==> config.mk <==
export PLATFORM = ihp-sg13g2
export DESIGN_NAME = cordic_arbiter
export DESIGN_NICKNAME = d
export VERILOG_FILES = /design/src/rtl/cordic_arbiter.sv
export SDC_FILE = /design/constraint.sdc
export NUM_CORES = 1
export LEC_CHECK = 0
export BUFFER_PORTS_ARGS = -buffer_cell sg13g2_buf_1
export CAP_MARGIN = 20
export CORE_MARGIN = 20
export CORE_UTILIZATION = 45
export CTS_BUF_LIST = sg13g2_buf_4
export CTS_CLUSTER_SIZE = 8
export DETAILED_ROUTE_END_ITERATION = 16
export PLACE_DENSITY = 0.86
export SLEW_MARGIN = 15
export SYNTH_ARGS = -nofsm -noshare
export SYNTH_HDL_FRONTEND = slang
export SYNTH_SLANG_ARGS = --single-unit
==> constraint.sdc <==
create_clock -name clk -period 2.82 [get_ports clk]
set_input_delay 0.423 -clock clk [delete_from_list [all_inputs] [get_ports clk]]
set_output_delay 0.423 -clock clk [all_outputs]
set_load 0.01 [all_outputs]
==> src/rtl/cordic_arbiter.sv <==
// cordic_arbiter: round-robin arbiter and sequencer sharing one vectoring CORDIC
// between NUM_REQ requesters.
//
// For the granted requester the block:
//   - latches that requester's operands;
//   - pulses cordic_start;
//   - waits for cordic_done, guarded by a watchdog;
//   - returns angle/magnitude to that requester with a one-cycle rsp_valid pulse.
//
// Ports:
//   clk, rst                 clock, asynchronous active-high reset
//   req[NUM_REQ]             per-requester request level
//   x_in, y_in               flattened signed operands, requester i at [i*DW +: DW]
//   ack[NUM_REQ]             one-hot, one cycle: request accepted, operands captured
//   rsp_valid[NUM_REQ]       one-hot, one cycle: result for that requester
//   rsp_angle, rsp_mag       result, held until the next response
//   rsp_err                  qualifies rsp_valid; 1 = watchdog timeout
//   busy                     high whenever not idle
//   grant_id                 index of current/last granted requester
//   cordic_start             one-cycle start to the CORDIC
//   cordic_x, cordic_y       registered operands to the CORDIC
//   cordic_angle, cordic_mag CORDIC results, valid with cordic_done
//   cordic_done              CORDIC completion pulse
module cordic_arbiter #(
  parameter int unsigned NUM_REQ = 4,
  parameter int unsigned DW      = 16,
  parameter int unsigned TIMEOUT = 63
) (
  input  logic                   clk,
  input  logic                   rst,
  input  logic [NUM_REQ-1:0]     req,
  input  logic [NUM_REQ*DW-1:0]  x_in,
  input  logic [NUM_REQ*DW-1:0]  y_in,
  output logic [NUM_REQ-1:0]     ack,
  output logic [NUM_REQ-1:0]     rsp_valid,
  output logic signed [DW-1:0]   rsp_angle,
  output logic signed [DW-1:0]   rsp_mag,
  output logic                   rsp_err,
  output logic                   busy,
  output logic [2:0]             grant_id,
  output logic                   cordic_start,
  output logic signed [DW-1:0]   cordic_x,
  output logic signed [DW-1:0]   cordic_y,
  input  logic signed [DW-1:0]   cordic_angle,
  input  logic signed [DW-1:0]   cordic_mag,
  input  logic                   cordic_done
);

  localparam logic [1:0] ST_IDLE = 2'd0;
  localparam logic [1:0] ST_WAIT = 2'd1;
  localparam logic [1:0] ST_RESP = 2'd2;

  logic [1:0]             r_state;
  logic [2:0]             r_last;
  logic [2:0]             r_gid;
  logic [7:0]             r_timer;
  logic [NUM_REQ-1:0]     r_ack;
  logic [NUM_REQ-1:0]     r_rsp_valid;
  logic signed [DW-1:0]   r_rsp_angle;
  logic signed [DW-1:0]   r_rsp_mag;
  logic                   r_rsp_err;
  logic                   r_start;
  logic signed [DW-1:0]   r_cx;
  logic signed [DW-1:0]   r_cy;

  logic                   w_any;
  logic [2:0]             w_sel;
  logic [NUM_REQ-1:0]     w_sel_oh;
  logic [NUM_REQ-1:0]     w_cur_oh;
  logic signed [DW-1:0]   w_sel_x;
  logic signed [DW-1:0]   w_sel_y;

  // Round-robin pick: walk positions last+1 .. last+NUM_REQ (mod NUM_REQ).
  // Iterating from the farthest position down lets the nearest hit win.
  always_comb begin
    int unsigned idx;
    idx   = '0;
    w_sel = '0;
    w_any = |req;
    for (int k = NUM_REQ - 1; k >= 0; k--) begin
      idx = 32'(r_last) + 32'(k) + 32'd1;
      if (idx >= NUM_REQ) idx = idx - NUM_REQ;
      for (int i = 0; i < NUM_REQ; i++) begin
        if (idx == 32'(i) && req[i]) w_sel = 3'(i);
      end
    end
  end

  // Operand mux and one-hot decodes of the new and the in-flight grant.
  always_comb begin
    w_sel_x  = '0;
    w_sel_y  = '0;
    w_sel_oh = '0;
    w_cur_oh = '0;
    for (int i = 0; i < NUM_REQ; i++) begin
      if (w_sel == 3'(i)) begin
        w_sel_x     = x_in[i*DW +: DW];
        w_sel_y     = y_in[i*DW +: DW];
        w_sel_oh[i] = 1'b1;
      end
      if (r_gid == 3'(i)) w_cur_oh[i] = 1'b1;
    end
  end

  always_ff @(posedge clk or posedge rst) begin
    if (rst) begin
      r_state     <= ST_IDLE;
      r_last      <= 3'(NUM_REQ - 1);
      r_gid       <= '0;
      r_timer     <= '0;
      r_ack       <= '0;
      r_rsp_valid <= '0;
      r_rsp_angle <= '0;
      r_rsp_mag   <= '0;
      r_rsp_err   <= 1'b0;
      r_start     <= 1'b0;
      r_cx        <= '0;
      r_cy        <= '0;
    end else begin
      // Pulses default low; each is set for exactly one cycle below.
      r_ack       <= '0;
      r_start     <= 1'b0;
      r_rsp_valid <= '0;
      unique case (r_state)
        ST_IDLE: begin
          if (w_any) begin
            r_ack   <= w_sel_oh;
            r_start <= 1'b1;
            r_cx    <= w_sel_x;
            r_cy    <= w_sel_y;
            r_gid   <= w_sel;
            r_last  <= w_sel;
            r_timer <= '0;
            r_state <= ST_WAIT;
          end
        end
        ST_WAIT: begin
          // A done on the expiry edge takes priority over the watchdog.
          if (cordic_done) begin
            r_rsp_angle <= cordic_angle;
            r_rsp_mag   <= cordic_mag;
            r_rsp_err   <= 1'b0;
            r_rsp_valid <= w_cur_oh;
            r_state     <= ST_RESP;
          end else if (r_timer == 8'(TIMEOUT - 1)) begin
            r_rsp_angle <= '0;
            r_rsp_mag   <= '0;
            r_rsp_err   <= 1'b1;
            r_rsp_valid <= w_cur_oh;
            r_state     <= ST_RESP;
          end else begin
            r_timer <= r_timer + 8'd1;
          end
        end
        ST_RESP: begin
          r_rsp_err <= 1'b0;
          r_state   <= ST_IDLE;
        end
        default: r_state <= ST_IDLE;
      endcase
    end
  end

  assign ack          = r_ack;
  assign rsp_valid    = r_rsp_valid;
  assign rsp_angle    = r_rsp_angle;
  assign rsp_mag      = r_rsp_mag;
  assign rsp_err      = r_rsp_err;
  assign busy         = (r_state != ST_IDLE);
  assign grant_id     = r_gid;
  assign cordic_start = r_start;
  assign cordic_x     = r_cx;
  assign cordic_y     = r_cy;

endmodule

==> run_results.csv, run 1 <==
group,metric,value,unit
layout,areaGrowthSynthToFinish,26.5,%
logic_synthesis,ys_seq_area_share,57.8,%
detailed_routing,metal4WireLength,586,um
logic_synthesis,netlist_area,7470,um^2
placement,place_congestion,0.666,
floorplan,die_area,28500,um^2
sta,clock_skew,0.00403,ns
layout,multi_input_comb_area,2310,um^2
critical_path,timing.rr.start,"r_last[0]",
detailed_routing,antenna_left,0,
detailed_routing,vias,4129,
clocking,numCtsBuffers,17,
min_path,hp-start,"grant_id[0]",
min_path,hold_path.class,"reg2reg",
detailed_routing,dr.first_iter.drc_count,213,
critical_path,end_kind,"register",
sta,fmax,638,MHz
critical_path,r2r_cells,8,
floorplan,initial_core_util,46.5,%
floorplan,core.rowCount,33,
sta,finalCritPeriodShare,55.6,%
layout,nNetsFinal,850,
layout,nFillCells,856,
logic_synthesis,netlist_top_cells_area,"dfrbpq_1 (58%), a22oi_1 (14%), a221oi_1 (6.4%), inv_1 (5.5%), buf_8 (2.2%)",
layout,register_area,4310,um^2
sta,setup_viol,0,
sta,slew_headroom,84.0,%
detailed_routing,drt-total-wl,20000,um
grt,grt_pass1_wl,29200,um
logic_synthesis,ys_ff_latch,88,
clocking,clock-root-buffer,"buf_4",
sta,fin_setup_tns,0,ns
detailed_routing,drt-wirelength-per-cell,29.0,um
detailed_routing,wirelength_metal2,9290,um
detailed_routing,metal3RoutedLength,10100,um
floorplan,io_pins,245,
floorplan,num_tap_cells,0,
pwr,vdd_drop_max,0.00779,V
floorplan,core,16000,um^2
placement,hpwl,17100,um
critical_path,crit_fanout,8,
job,cap_violations,0,
min_path,hold-path-endpoint,"rsp_valid[0]",
critical_path,reg2reg_to,"cordic_y[10]",
clocking,cts_setup_buffers,0,
detailed_routing,drtPass1Iterations,5,
logic_synthesis,yosysTopAreaCellShare,57.8,%
critical_path,crit_path_start,"req[3]",
clocking,postCtsHoldBufs,0,
sta,worst_pin_slew,0.402,ns
logic_synthesis,synthDistinctLibCells,30,
clocking,cts_resized,0,
detailed_routing,viasPerCell,5.99,
logic_synthesis,yosysTopAreaCell,"dfrbpq_1",
logic_synthesis,avgSynthCellArea,18.4,um^2
critical_path,r2r_slack,1.28,ns
critical_path,cp.arrival,1.72,ns
floorplan,die_h,169,um
logic_synthesis,ys_warn_count,1,
critical_path,cp_common_cell,"buf_1",
logic_synthesis,synth_nets,573,
clocking,cts_max_path_buffers,2,
sta,drv_fanout,1,
clocking,cts_tree,"built",
grt,grt_start_max_net_pins,17,
layout,n_antenna_cell,0,
sta,rsz0062_at_grt,"no",
critical_path,crit_type,"in2reg",
outcome,violations,"fanout limit",
sta,hold_viol,0,
pwr,p_leak,460,nW
detailed_routing,drc,0,
sta,min_period,1.57,ns
pwr,p_total,4.44,mW
sta,drv_slew,0,
clocking,clk_pin_slew,0.05,ns
layout,drive_gt1_share,3.05,%
clocking,clk_latency,0.28,ns
placement,io_buffer_count,243,
grt,antenna_found_initial,0,
critical_path,cp_slowest_stage_delay,0.33,ns
critical_path,crit_slowest_cell,"o21ai_1",
floorplan,dieWidth,169,um
pwr,p_per_area,470,nW/um^2
grt,overflow,0,
grt,grt_util_all_layers,9.23,%
logic_synthesis,yosysMostFrequentCell,"a22oi_1",
clocking,h-tree-depth,4,
critical_path,crit_chain,"buf_1, nor2_1, inv_1, o21ai_1, buf_1, buf_1, a22oi_1, a22oi_1",
grt,grt_pass1_vias,4216,
logic_synthesis,synth_common_cells,"a22oi_1 (98), dfrbpq_1 (88), inv_1 (75), a221oi_1 (33), nor2_1 (13)",
outcome,run_status,"finished, violations left",
critical_path,required,2.97,ns
min_path,hold-path-cell-count,1,
logic_synthesis,syn_inst,406,
critical_path,critPathLaunchType,"input port",
clocking,cts_num_sinks,88,
logic_synthesis,yosys_most_used_dff,"dfrbpq_1",
[where the power goes]
| group | switching, mW | internal (mW) |
|---|---|---|
| Combinational | 0.840 | 0.519 |
| Clock | 0.270 | 0.228 |
| Sequential | 0.172 | 2.41 |
[logic make-up (layout without fill, tap and decap cells)]
kind of cell / Yosys count / count (layout) / share of synthesized area [%]
xor gates and xnor gates: 6 / 6 / 1.17
DFF: 88 / 88 / 57.8
and+or+nand+nor: 54 / 54 / 6.59
buffers and inverters: 109 / 392 / 11.2
AOI/OAI and AO/OA: 147 / 147 / 22.9
muxes: 1 / 1 / 0.243
other: 1 / 1 / 0.0973
[worst max-delay path, delay by kind of cell]
family                 cells  cell delay [ns]
AOI/OAI and AO/OA          3             0.55
buffers and inverters      4             0.55
and+or+nand+nor            1             0.18
[final cells by class]
cell class / count / area share (%)
clock buffers: 17 / 2.61
flip-flops and latches: 88 / 45.6
multi-input cells: 208 / 24.5
repair buffers: 292 / 22.4
tie cells: 1 / 0.0768
inverters: 75 / 4.32
clock inverters: 8 / 0.461
[flip-flops by register name, summed over array words and instances (netlist names)]
signal,count
cordic_x,16
rsp_valid,4
cordic_y,16
r_state,2
rsp_angle,16
rsp_mag,16
cordic_start,1
grant_id,2
r_last,2
r_timer,8
rsp_err,1
ack,4
[placed cells by master, fill, tap and decap left out, types with 2 or more instances in the layout]
cell type	netlist	final
or2_1	3	3
nand2_1	5	5
buf_1	10	292
nor4_1	2	2
nor2_1	13	13
buf_4	7	17
xor2_1	5	5
and3_1	4	4
a21oi_2	2	2
a22oi_1	98	98
nor2b_1	6	6
nand3_1	4	4
a221oi_1	33	33
a21oi_1	4	4
and2_1	4	4
o21ai_1	7	7
nor3_1	6	6
a21o_1	3	3
nand2b_1	3	3
inv_1	75	83
dfrbpq_1	88	88
[how the worst max path moves through the flow]
stage | depth (start not counted) | end | slack, ns
2_1_floorplan | 1 | ack[0] | 0.67
3_3_place_gp | 8 | cordic_y[6] | 1.12
3_5_place_dp | 8 | cordic_y[10] | 0.97
4_1_cts | 8 | cordic_y[10] | 1.28
5_1_grt | 8 | cordic_y[10] | 1.14
6_report | 8 | cordic_y[10] | 1.25
[per-stage QoR]
step / utilization, % / setup WS, ns / std cells / hold slack, ns / area, um^2
5_1_grt: 58.9 / 1.14 / 689 / 0.281 / 9450
3_3_place_gp: 57.1 / 1.12 / 664 / 0.268 / 9160
4_1_cts: 58.9 / 1.28 / 689 / 0.281 / 9450
6_report: 58.9 / 1.25 / 689 / 0.282 / 9450
3_5_place_dp: 57.1 / 0.972 / 664 / 0.268 / 9160
2_1_floorplan: - / 0.668 / 406 / 0.286 / 7470
[metal layers]
metal | vias to the layer above | GRT usage, % | share of wire, %
Metal5 | - | 0 | 0
Metal4 | 0 | 0.0643 | 2.9
Metal3 | 134 | 16.1 | 51
Metal2 | 1896 | 21.3 | 46
Metal1 | 2099 | - | -
(Power assumes the default switching activity.)
==> inputs of run 2 (changes only) <==
--- a/config.mk
+++ b/config.mk
@@ -5,6 +5,7 @@
 export SDC_FILE = /design/constraint.sdc
 export NUM_CORES = 1
 export LEC_CHECK = 0
+export ABC_AREA = 1
 export BUFFER_PORTS_ARGS = -buffer_cell sg13g2_buf_1
 export CAP_MARGIN = 20
 export CORE_MARGIN = 20
@@ -12,7 +13,7 @@
 export CTS_BUF_LIST = sg13g2_buf_4
 export CTS_CLUSTER_SIZE = 8
 export DETAILED_ROUTE_END_ITERATION = 16
-export PLACE_DENSITY = 0.86
+export PLACE_DENSITY = 0.82
 export SLEW_MARGIN = 15
 export SYNTH_ARGS = -nofsm -noshare
 export SYNTH_HDL_FRONTEND = slang
==> constraint.sdc (replaced) <==
create_clock -name clk -period 1.45 [get_ports clk]
set_input_delay 0.2175 -clock clk [delete_from_list [all_inputs] [get_ports clk]]
set_output_delay 0.2175 -clock clk [all_outputs]
set_load 0.01 [all_outputs]
==> run_results.csv, run 2 <==
group,metric,value,unit
sta,slew_headroom,90.4,%
floorplan,dieWidth,182,um
logic_synthesis,synthDistinctLibCells,24,
logic_synthesis,yosysTopAreaCell,"dfrbpq_1",
critical_path,end_kind,"register",
min_path,hold-path-endpoint,"rsp_mag[4]",
sta,drv_slew,0,
layout,register_area,4310,um^2
sta,drv_fanout,1,
critical_path,critPathLaunchType,"register",
clocking,clk_latency,0.29,ns
grt,grt_util_all_layers,9.62,%
floorplan,core.rowCount,36,
pwr,p_leak,518,nW
critical_path,r2r_slack,-0.13,ns
sta,hold_ws,0.0940,ns
grt,grt_start_max_net_pins,17,
pwr,internal_power,8.48,mW
min_path,hold-path-cell-count,3,
critical_path,r2r_cells,18,
clocking,postCtsHoldBufs,0,
logic_synthesis,ys_ff_latch,88,
sta,min_period,1.58,ns
sta,layout_setup_ws,-0.131,ns
floorplan,io_pins,245,
grt,grt_pass1_wl,36300,um
critical_path,crit_fanout,8,
sta,finalCritPeriodShare,109,%
critical_path,required,1.63,ns
critical_path,crit_type,"reg2reg",
logic_synthesis,ys_seq_area_share,47.4,%
detailed_routing,drt-wirelength-per-cell,24.3,um
detailed_routing,wirelength_metal2,11600,um
logic_synthesis,synth_nets,826,
floorplan,die_area,33200,um^2
min_path,hold_path.class,"in2reg",
sta,worst_pin_slew,0.241,ns
logic_synthesis,yosysTopAreaCellShare,47.4,%
job,cap_violations,0,
logic_synthesis,yosysMostFrequentCell,"nand2_1",
pwr,switching_power,4.45,mW
logic_synthesis,netlist_top_cells_area,"dfrbpq_1 (47%), nor2b_1 (9.7%), nand2_1 (9.6%), nor2_1 (6.3%), nand4_1 (4.2%)",
pwr,p_per_area,1060,nW/um^2
layout,layout_common_cells,"buf_1 (319), nand2_1 (114), nor2b_1 (90)",
critical_path,timing.rr.start,"r_last[0]",
logic_synthesis,ys_warn_count,1,
clocking,clock-root-buffer,"buf_4",
layout,n_antenna_cell,0,
placement,place_congestion,0.650,
clocking,clk_pin_slew,0.05,ns
floorplan,initial_core_util,47.2,%
placement,hpwl,20800,um
critical_path,crit_path_start,"r_last[0]",
sta,clock_skew,0.00706,ns
sta,hold_viol,0,
pwr,swShare,34.4,%
logic_synthesis,avgSynthCellArea,13.8,um^2
clocking,h-tree-depth,4,
detailed_routing,vias,5135,
detailed_routing,dr.first_iter.drc_count,277,
floorplan,num_tap_cells,0,
pwr,power_frac_clock,7.6,%
critical_path,reg2reg_to,"cordic_x[5]",
grt,overflow,0,
detailed_routing,viasPerCell,5.10,
pwr,seqPwrFrac,39.3,%
logic_synthesis,syn_inst,659,
layout,multi_input_comb_area,4160,um^2
outcome,violations,"fanout limit, setup timing",
detailed_routing,metal3RoutedLength,12500,um
clocking,cts_tree,"built",
pwr,vdd_drop_max,0.0264,V
clocking,cts_num_sinks,88,
grt,antenna_found_initial,0,
clocking,cts_max_path_buffers,2,
logic_synthesis,netlist_area,9090,um^2
critical_path,cp.arrival,1.76,ns
layout,nFillCells,1004,
detailed_routing,antenna_left,0,
clocking,numCtsBuffers,17,
outcome,run_status,"finished, violations left",
min_path,hp-start,"cordic_mag[4]",
logic_synthesis,synth_common_cells,"nand2_1 (120), nor2b_1 (97), dfrbpq_1 (88), nor2_1 (79), inv_1 (50)",
sta,fin_setup_tns,-2.80,ns
sta,setup_viol,33,
layout,utilization,63.2,%
placement,dp_slack,-0.187,ns
floorplan,die_h,182,um
pwr,p_comb_share,53.1,%
placement,io_buffer_count,243,
detailed_routing,drc,0,
logic_synthesis,yosys_most_used_dff,"dfrbpq_1",
layout,areaGrowthSynthToFinish,33.9,%
detailed_routing,drt-total-wl,24400,um
sta,fmax,633,MHz
detailed_routing,drtPass1Iterations,4,
grt,grt_pass1_vias,5354,
floorplan,core,19300,um^2
layout,final_common_cell,"buf_1",
detailed_routing,metal4WireLength,409,um
sta,rsz0062_at_grt,"yes",
layout,nNetsFinal,1168,
layout,drive_gt1_share,10.4,%
==> run 2: changes by cell type in the layout (fill, tap and decap cells not counted), sizes merged, moves of 22 or more <==
cell and change:
nand2 +128, nor2b +91, nand4 +34, a221oi -33, a22oi -98, buf +70
nand2b +29, nor2 +68, inv -22, o21ai +31, nand3 +32
==> run 2: worst max path at each step <==
| stage | to | slack, ns | cells past startpoint |
|---|---|---|---|
| after floorplan | cordic_y[1] | 0.08 | 21 |
| after global placement | cordic_x[1] | -0.12 | 16 |
| after detailed placement | cordic_x[0] | -0.19 | 16 |
| after CTS | cordic_x[11] | -0.08 | 21 |
| after global routing | cordic_x[5] | -0.23 | 18 |
| final | cordic_x[5] | -0.13 | 18 |
==> run 2: what timing repair did <==
action | 4_1_cts | 5_1_grt
setup buffers | 5 | 2
resized for setup | 21 | 18
pin swaps | 3 | 3
setup endpoints to repair | 34 | 42
==> run 2: final cells by class <==
| type | instances | share of cell area [%] |
|---|---|---|
| clock inverters | 8 | 0.358 |
| flip-flops and latches | 88 | 35.5 |
| tie cells | 1 | 0.0596 |
| inverters | 53 | 2.47 |
| clock buffers | 17 | 2.03 |
| repair buffers | 362 | 25.4 |
| multi-input cells | 478 | 34.2 |
==> run 2: power groups by stage <==
stage	registers, mW	clock network (mW)	logic, mW
global route	5.15	1.09	7.52
finish	5.08	0.980	6.87
global placement	5.09	0	6.21
floorplan	5.25	0	3.54
CTS	5.08	1.00	6.66
detailed placement	5.11	0	6.33
==> run 2: routing by layer <==
layer | track usage (%) | vias up | part of all wire, %
Metal1 | - | 2854 | -
Metal2 | 21.3 | 2179 | 47
Metal3 | 17.5 | 102 | 51
Metal4 | 0 | 0 | 1.7
Metal5 | 0 | - | 0
==> run 2: critical path, stage by stage (launching register included) <==
cell and delay, ns:
dfrbpq_2 0.22, nor2_2 0.09, nand2_2 0.08, buf_1 0.08
o21ai_1 0.04, nand2_1 0.06, nand3_1 0.05, nand3_1 0.08
nand2_1 0.06, a21oi_2 0.08, buf_8 0.09, nand2_2 0.07
buf_8 0.10, buf_1 0.08, nor2b_1 0.04, nor2_1 0.07
nand2_1 0.08, nor2_1 0.08, nor2b_1 0.04
==> run 2: cells by family (layout without fill, tap and decap cells) <==
family	count (synthesis)	after routing	synth area share (%)
AO/OA/AOI/OAI	49	49	5.03
buffers and inverters	92	440	7.51
other	1	1	0.0799
AND/OR/NAND/NOR	429	429	39.9
flip-flops	88	88	47.4
==> run 2: metrics by stage <==
stage | total power [mW] | std cells | instance area [um^2]
after floorplan | 8.80 | 659 | 9090
after global placement | 11.3 | 975 | 11600
after detailed placement | 11.4 | 975 | 11600
after CTS | 12.7 | 1005 | 12100
after global routing | 13.8 | 1007 | 12200
final | 12.9 | 1007 | 12200
==> inputs of run 3 (changes only) <==
--- a/config.mk
+++ b/config.mk
@@ -10,10 +10,11 @@
 export CAP_MARGIN = 20
 export CORE_MARGIN = 20
 export CORE_UTILIZATION = 45
-export CTS_BUF_LIST = sg13g2_buf_4
+export CTS_BUF_LIST = sg13g2_buf_16
 export CTS_CLUSTER_SIZE = 8
 export DETAILED_ROUTE_END_ITERATION = 16
 export PLACE_DENSITY = 0.82
+export RECOVER_POWER = 50
 export SLEW_MARGIN = 15
 export SYNTH_ARGS = -nofsm -noshare
 export SYNTH_HDL_FRONTEND = slang
==> run_results.csv, run 3 (synthesis results as in run 2) <==
group,metric,value,unit
outcome,run_status,"finished, violations left",
outcome,violations,"fanout limit, setup timing",
sta,worst_pin_slew,0.238,ns
clocking,numCtsBuffers,17,
layout,nNetsFinal,1169,
critical_path,critPathTopFamily,"simple AND/OR/NAND/NOR gates",
sta,fmax,633,MHz
grt,grt_start_max_net_pins,17,
floorplan,die_h,182,um
layout,layout_common_cells,"buf_1 (324), nand2_1 (112), nor2b_1 (90)",
sta,drv_slew,0,
critical_path,critPathLaunchType,"register",
detailed_routing,dr.first_iter.drc_count,277,
detailed_routing,drtPass1Iterations,4,
clocking,cts_num_sinks,88,
grt,antenna_found_initial,0,
sta,clock_skew,0.00444,ns
critical_path,crit_type,"reg2reg",
critical_path,crit_chain,"nor2_2, nand2_2, buf_1, o21ai_1, nand2_1, nand3_1, nand3_1, nand2_1, a21oi_2, nand3_1, buf_8, buf_1, nor2b_1, nor2_1, nand2_1, nor2_1, nor2b_1",
floorplan,num_tap_cells,0,
critical_path,required,1.54,ns
grt,grt_pass1_vias,5373,
min_path,hold-path-endpoint,"rsp_angle[1]",
clocking,clk_latency,0.21,ns
critical_path,reg2reg_to,"cordic_x[5]",
sta,layout_setup_ws,-0.130,ns
floorplan,core,19300,um^2
placement,placed_cells,975,
detailed_routing,vias,5242,
min_path,hold-path-cell-count,3,
critical_path,timing.rr.start,"r_last[0]",
floorplan,core.rowCount,36,
clocking,postCtsHoldBufs,0,
placement,dp_slack,-0.187,ns
detailed_routing,drc,0,
layout,final_common_cell,"buf_1",
placement,hpwl,20800,um
detailed_routing,drt-total-wl,25100,um
floorplan,io_pins,245,
placement,place_area,11600,um^2
clocking,cts_max_path_buffers,2,
grt,grt_pass1_wl,37100,um
critical_path,r2r_cells,17,
detailed_routing,metal4WireLength,529,um
floorplan,die_area,33200,um^2
placement,place_congestion,0.650,
sta,rsz0062_at_grt,"yes",
pwr,p_total,14.4,mW
sta,hold_viol,0,
critical_path,crit_slowest_cell,"dfrbpq_2",
clocking,cts_tree,"built",
critical_path,cp_num_buf_inv,3,
critical_path,crit_fanout,7,
min_path,hp-start,"cordic_angle[1]",
detailed_routing,viasPerCell,5.20,
grt,overflow,0,
sta,min_period,1.58,ns
detailed_routing,drt-wirelength-per-cell,24.9,um
critical_path,r2r_slack,-0.13,ns
critical_path,cp.arrival,1.67,ns
layout,n_antenna_cell,0,
layout,areaGrowthSynthToFinish,39.3,%
clocking,h-tree-depth,4,
layout,fin_area,12700,um^2
sta,fin_setup_tns,-2.64,ns
sta,drv_fanout,1,
placement,io_buffer_count,243,
sta,setup_viol,33,
detailed_routing,metal3RoutedLength,12600,um
job,cap_violations,0,
pwr,p_leak,504,nW
layout,drive_gt1_share,10.1,%
critical_path,end_kind,"register",
clocking,clk_pin_slew,0.02,ns
detailed_routing,antenna_left,0,
critical_path,cp_slowest_stage_delay,0.22,ns
detailed_routing,wirelength_metal2,12000,um
floorplan,dieWidth,182,um
sta,slew_headroom,90.5,%
sta,finalCritPeriodShare,109,%
clocking,clock-root-buffer,"buf_16",
pwr,p_per_area,1140,nW/um^2
floorplan,initial_core_util,47.2,%
min_path,hold_path.class,"in2reg",
layout,layout.cells.non_filler,1008,
pwr,vdd_drop_max,0.0260,V
grt,grt_util_all_layers,9.85,%
[run 3: cell types whose count changed in the layout (fill, tap and decap cells not counted), sizes merged]
| cell | previous run | this run |
|---|---|---|
| buf | 379 | 380 |
[run 3: layer usage]
layer / vias up / part of all wire (%) / global-route usage (%)
Metal1: 2860 / - / -
Metal2: 2256 / 48 / 22.1
Metal3: 124 / 50 / 17.7
Metal4: 2 / 2.1 / 0
Metal5: - / 0.024 / 0
[run 3: worst max-delay path by stage]
| stage | from | endpoint | slack (ns) | depth (start not counted) |
|---|---|---|---|---|
| finish | r_last[0] | cordic_x[5] | -0.13 | 17 |
| CTS | r_last[0] | cordic_x[11] | -0.07 | 21 |
| global route | r_last[0] | cordic_x[5] | -0.23 | 18 |
| floorplan | r_last[0] | cordic_y[1] | 0.08 | 21 |
| detailed placement | req[1] | cordic_x[0] | -0.19 | 16 |
| global placement | req[1] | cordic_x[1] | -0.12 | 16 |
[run 3: final cells by class]
class                           count  area [um^2]
Clock buffer                       17          771
Clock inverter                      8         43.5
Fill cell                         964         6610
Sequential cell                    88         4310
Inverter                           53          299
Tie cell                            1         7.26
Timing Repair Buffer              363         3050
Multi-Input combinational cell    478         4170
[run 3: worst register-to-register path: cells and delay by family, from the launching register on]
kind / cells / stage delay [ns]
AND/OR/NAND/NOR: 12 / 0.82
AO/OA/AOI/OAI: 2 / 0.15
flip-flops: 1 / 0.22
buffers and inverters: 3 / 0.28
[run 3: repair_timing]
item | 4_1_cts | 5_1_grt
endpoints found under the setup margin | 33 | 42
pin swaps | 5 | 4
resized for setup | 19 | 23
hold endpoints to repair | 0 | 0
setup buffers | 6 | 2
[run 3: power by group]
part           total, mW  internal, mW  switching, mW
combinational       6.84          3.23           3.61
clock               2.47          1.71          0.763
sequential          5.11          4.77          0.341
[run 3: stage by stage]
stage                     utilization, %  hold WS, ns
after floorplan                        -        0.262
after global placement              60.3        0.273
after detailed placement            60.3        0.288
after CTS                           65.3        0.156
after global routing                65.7        0.164
final                               65.7        0.178
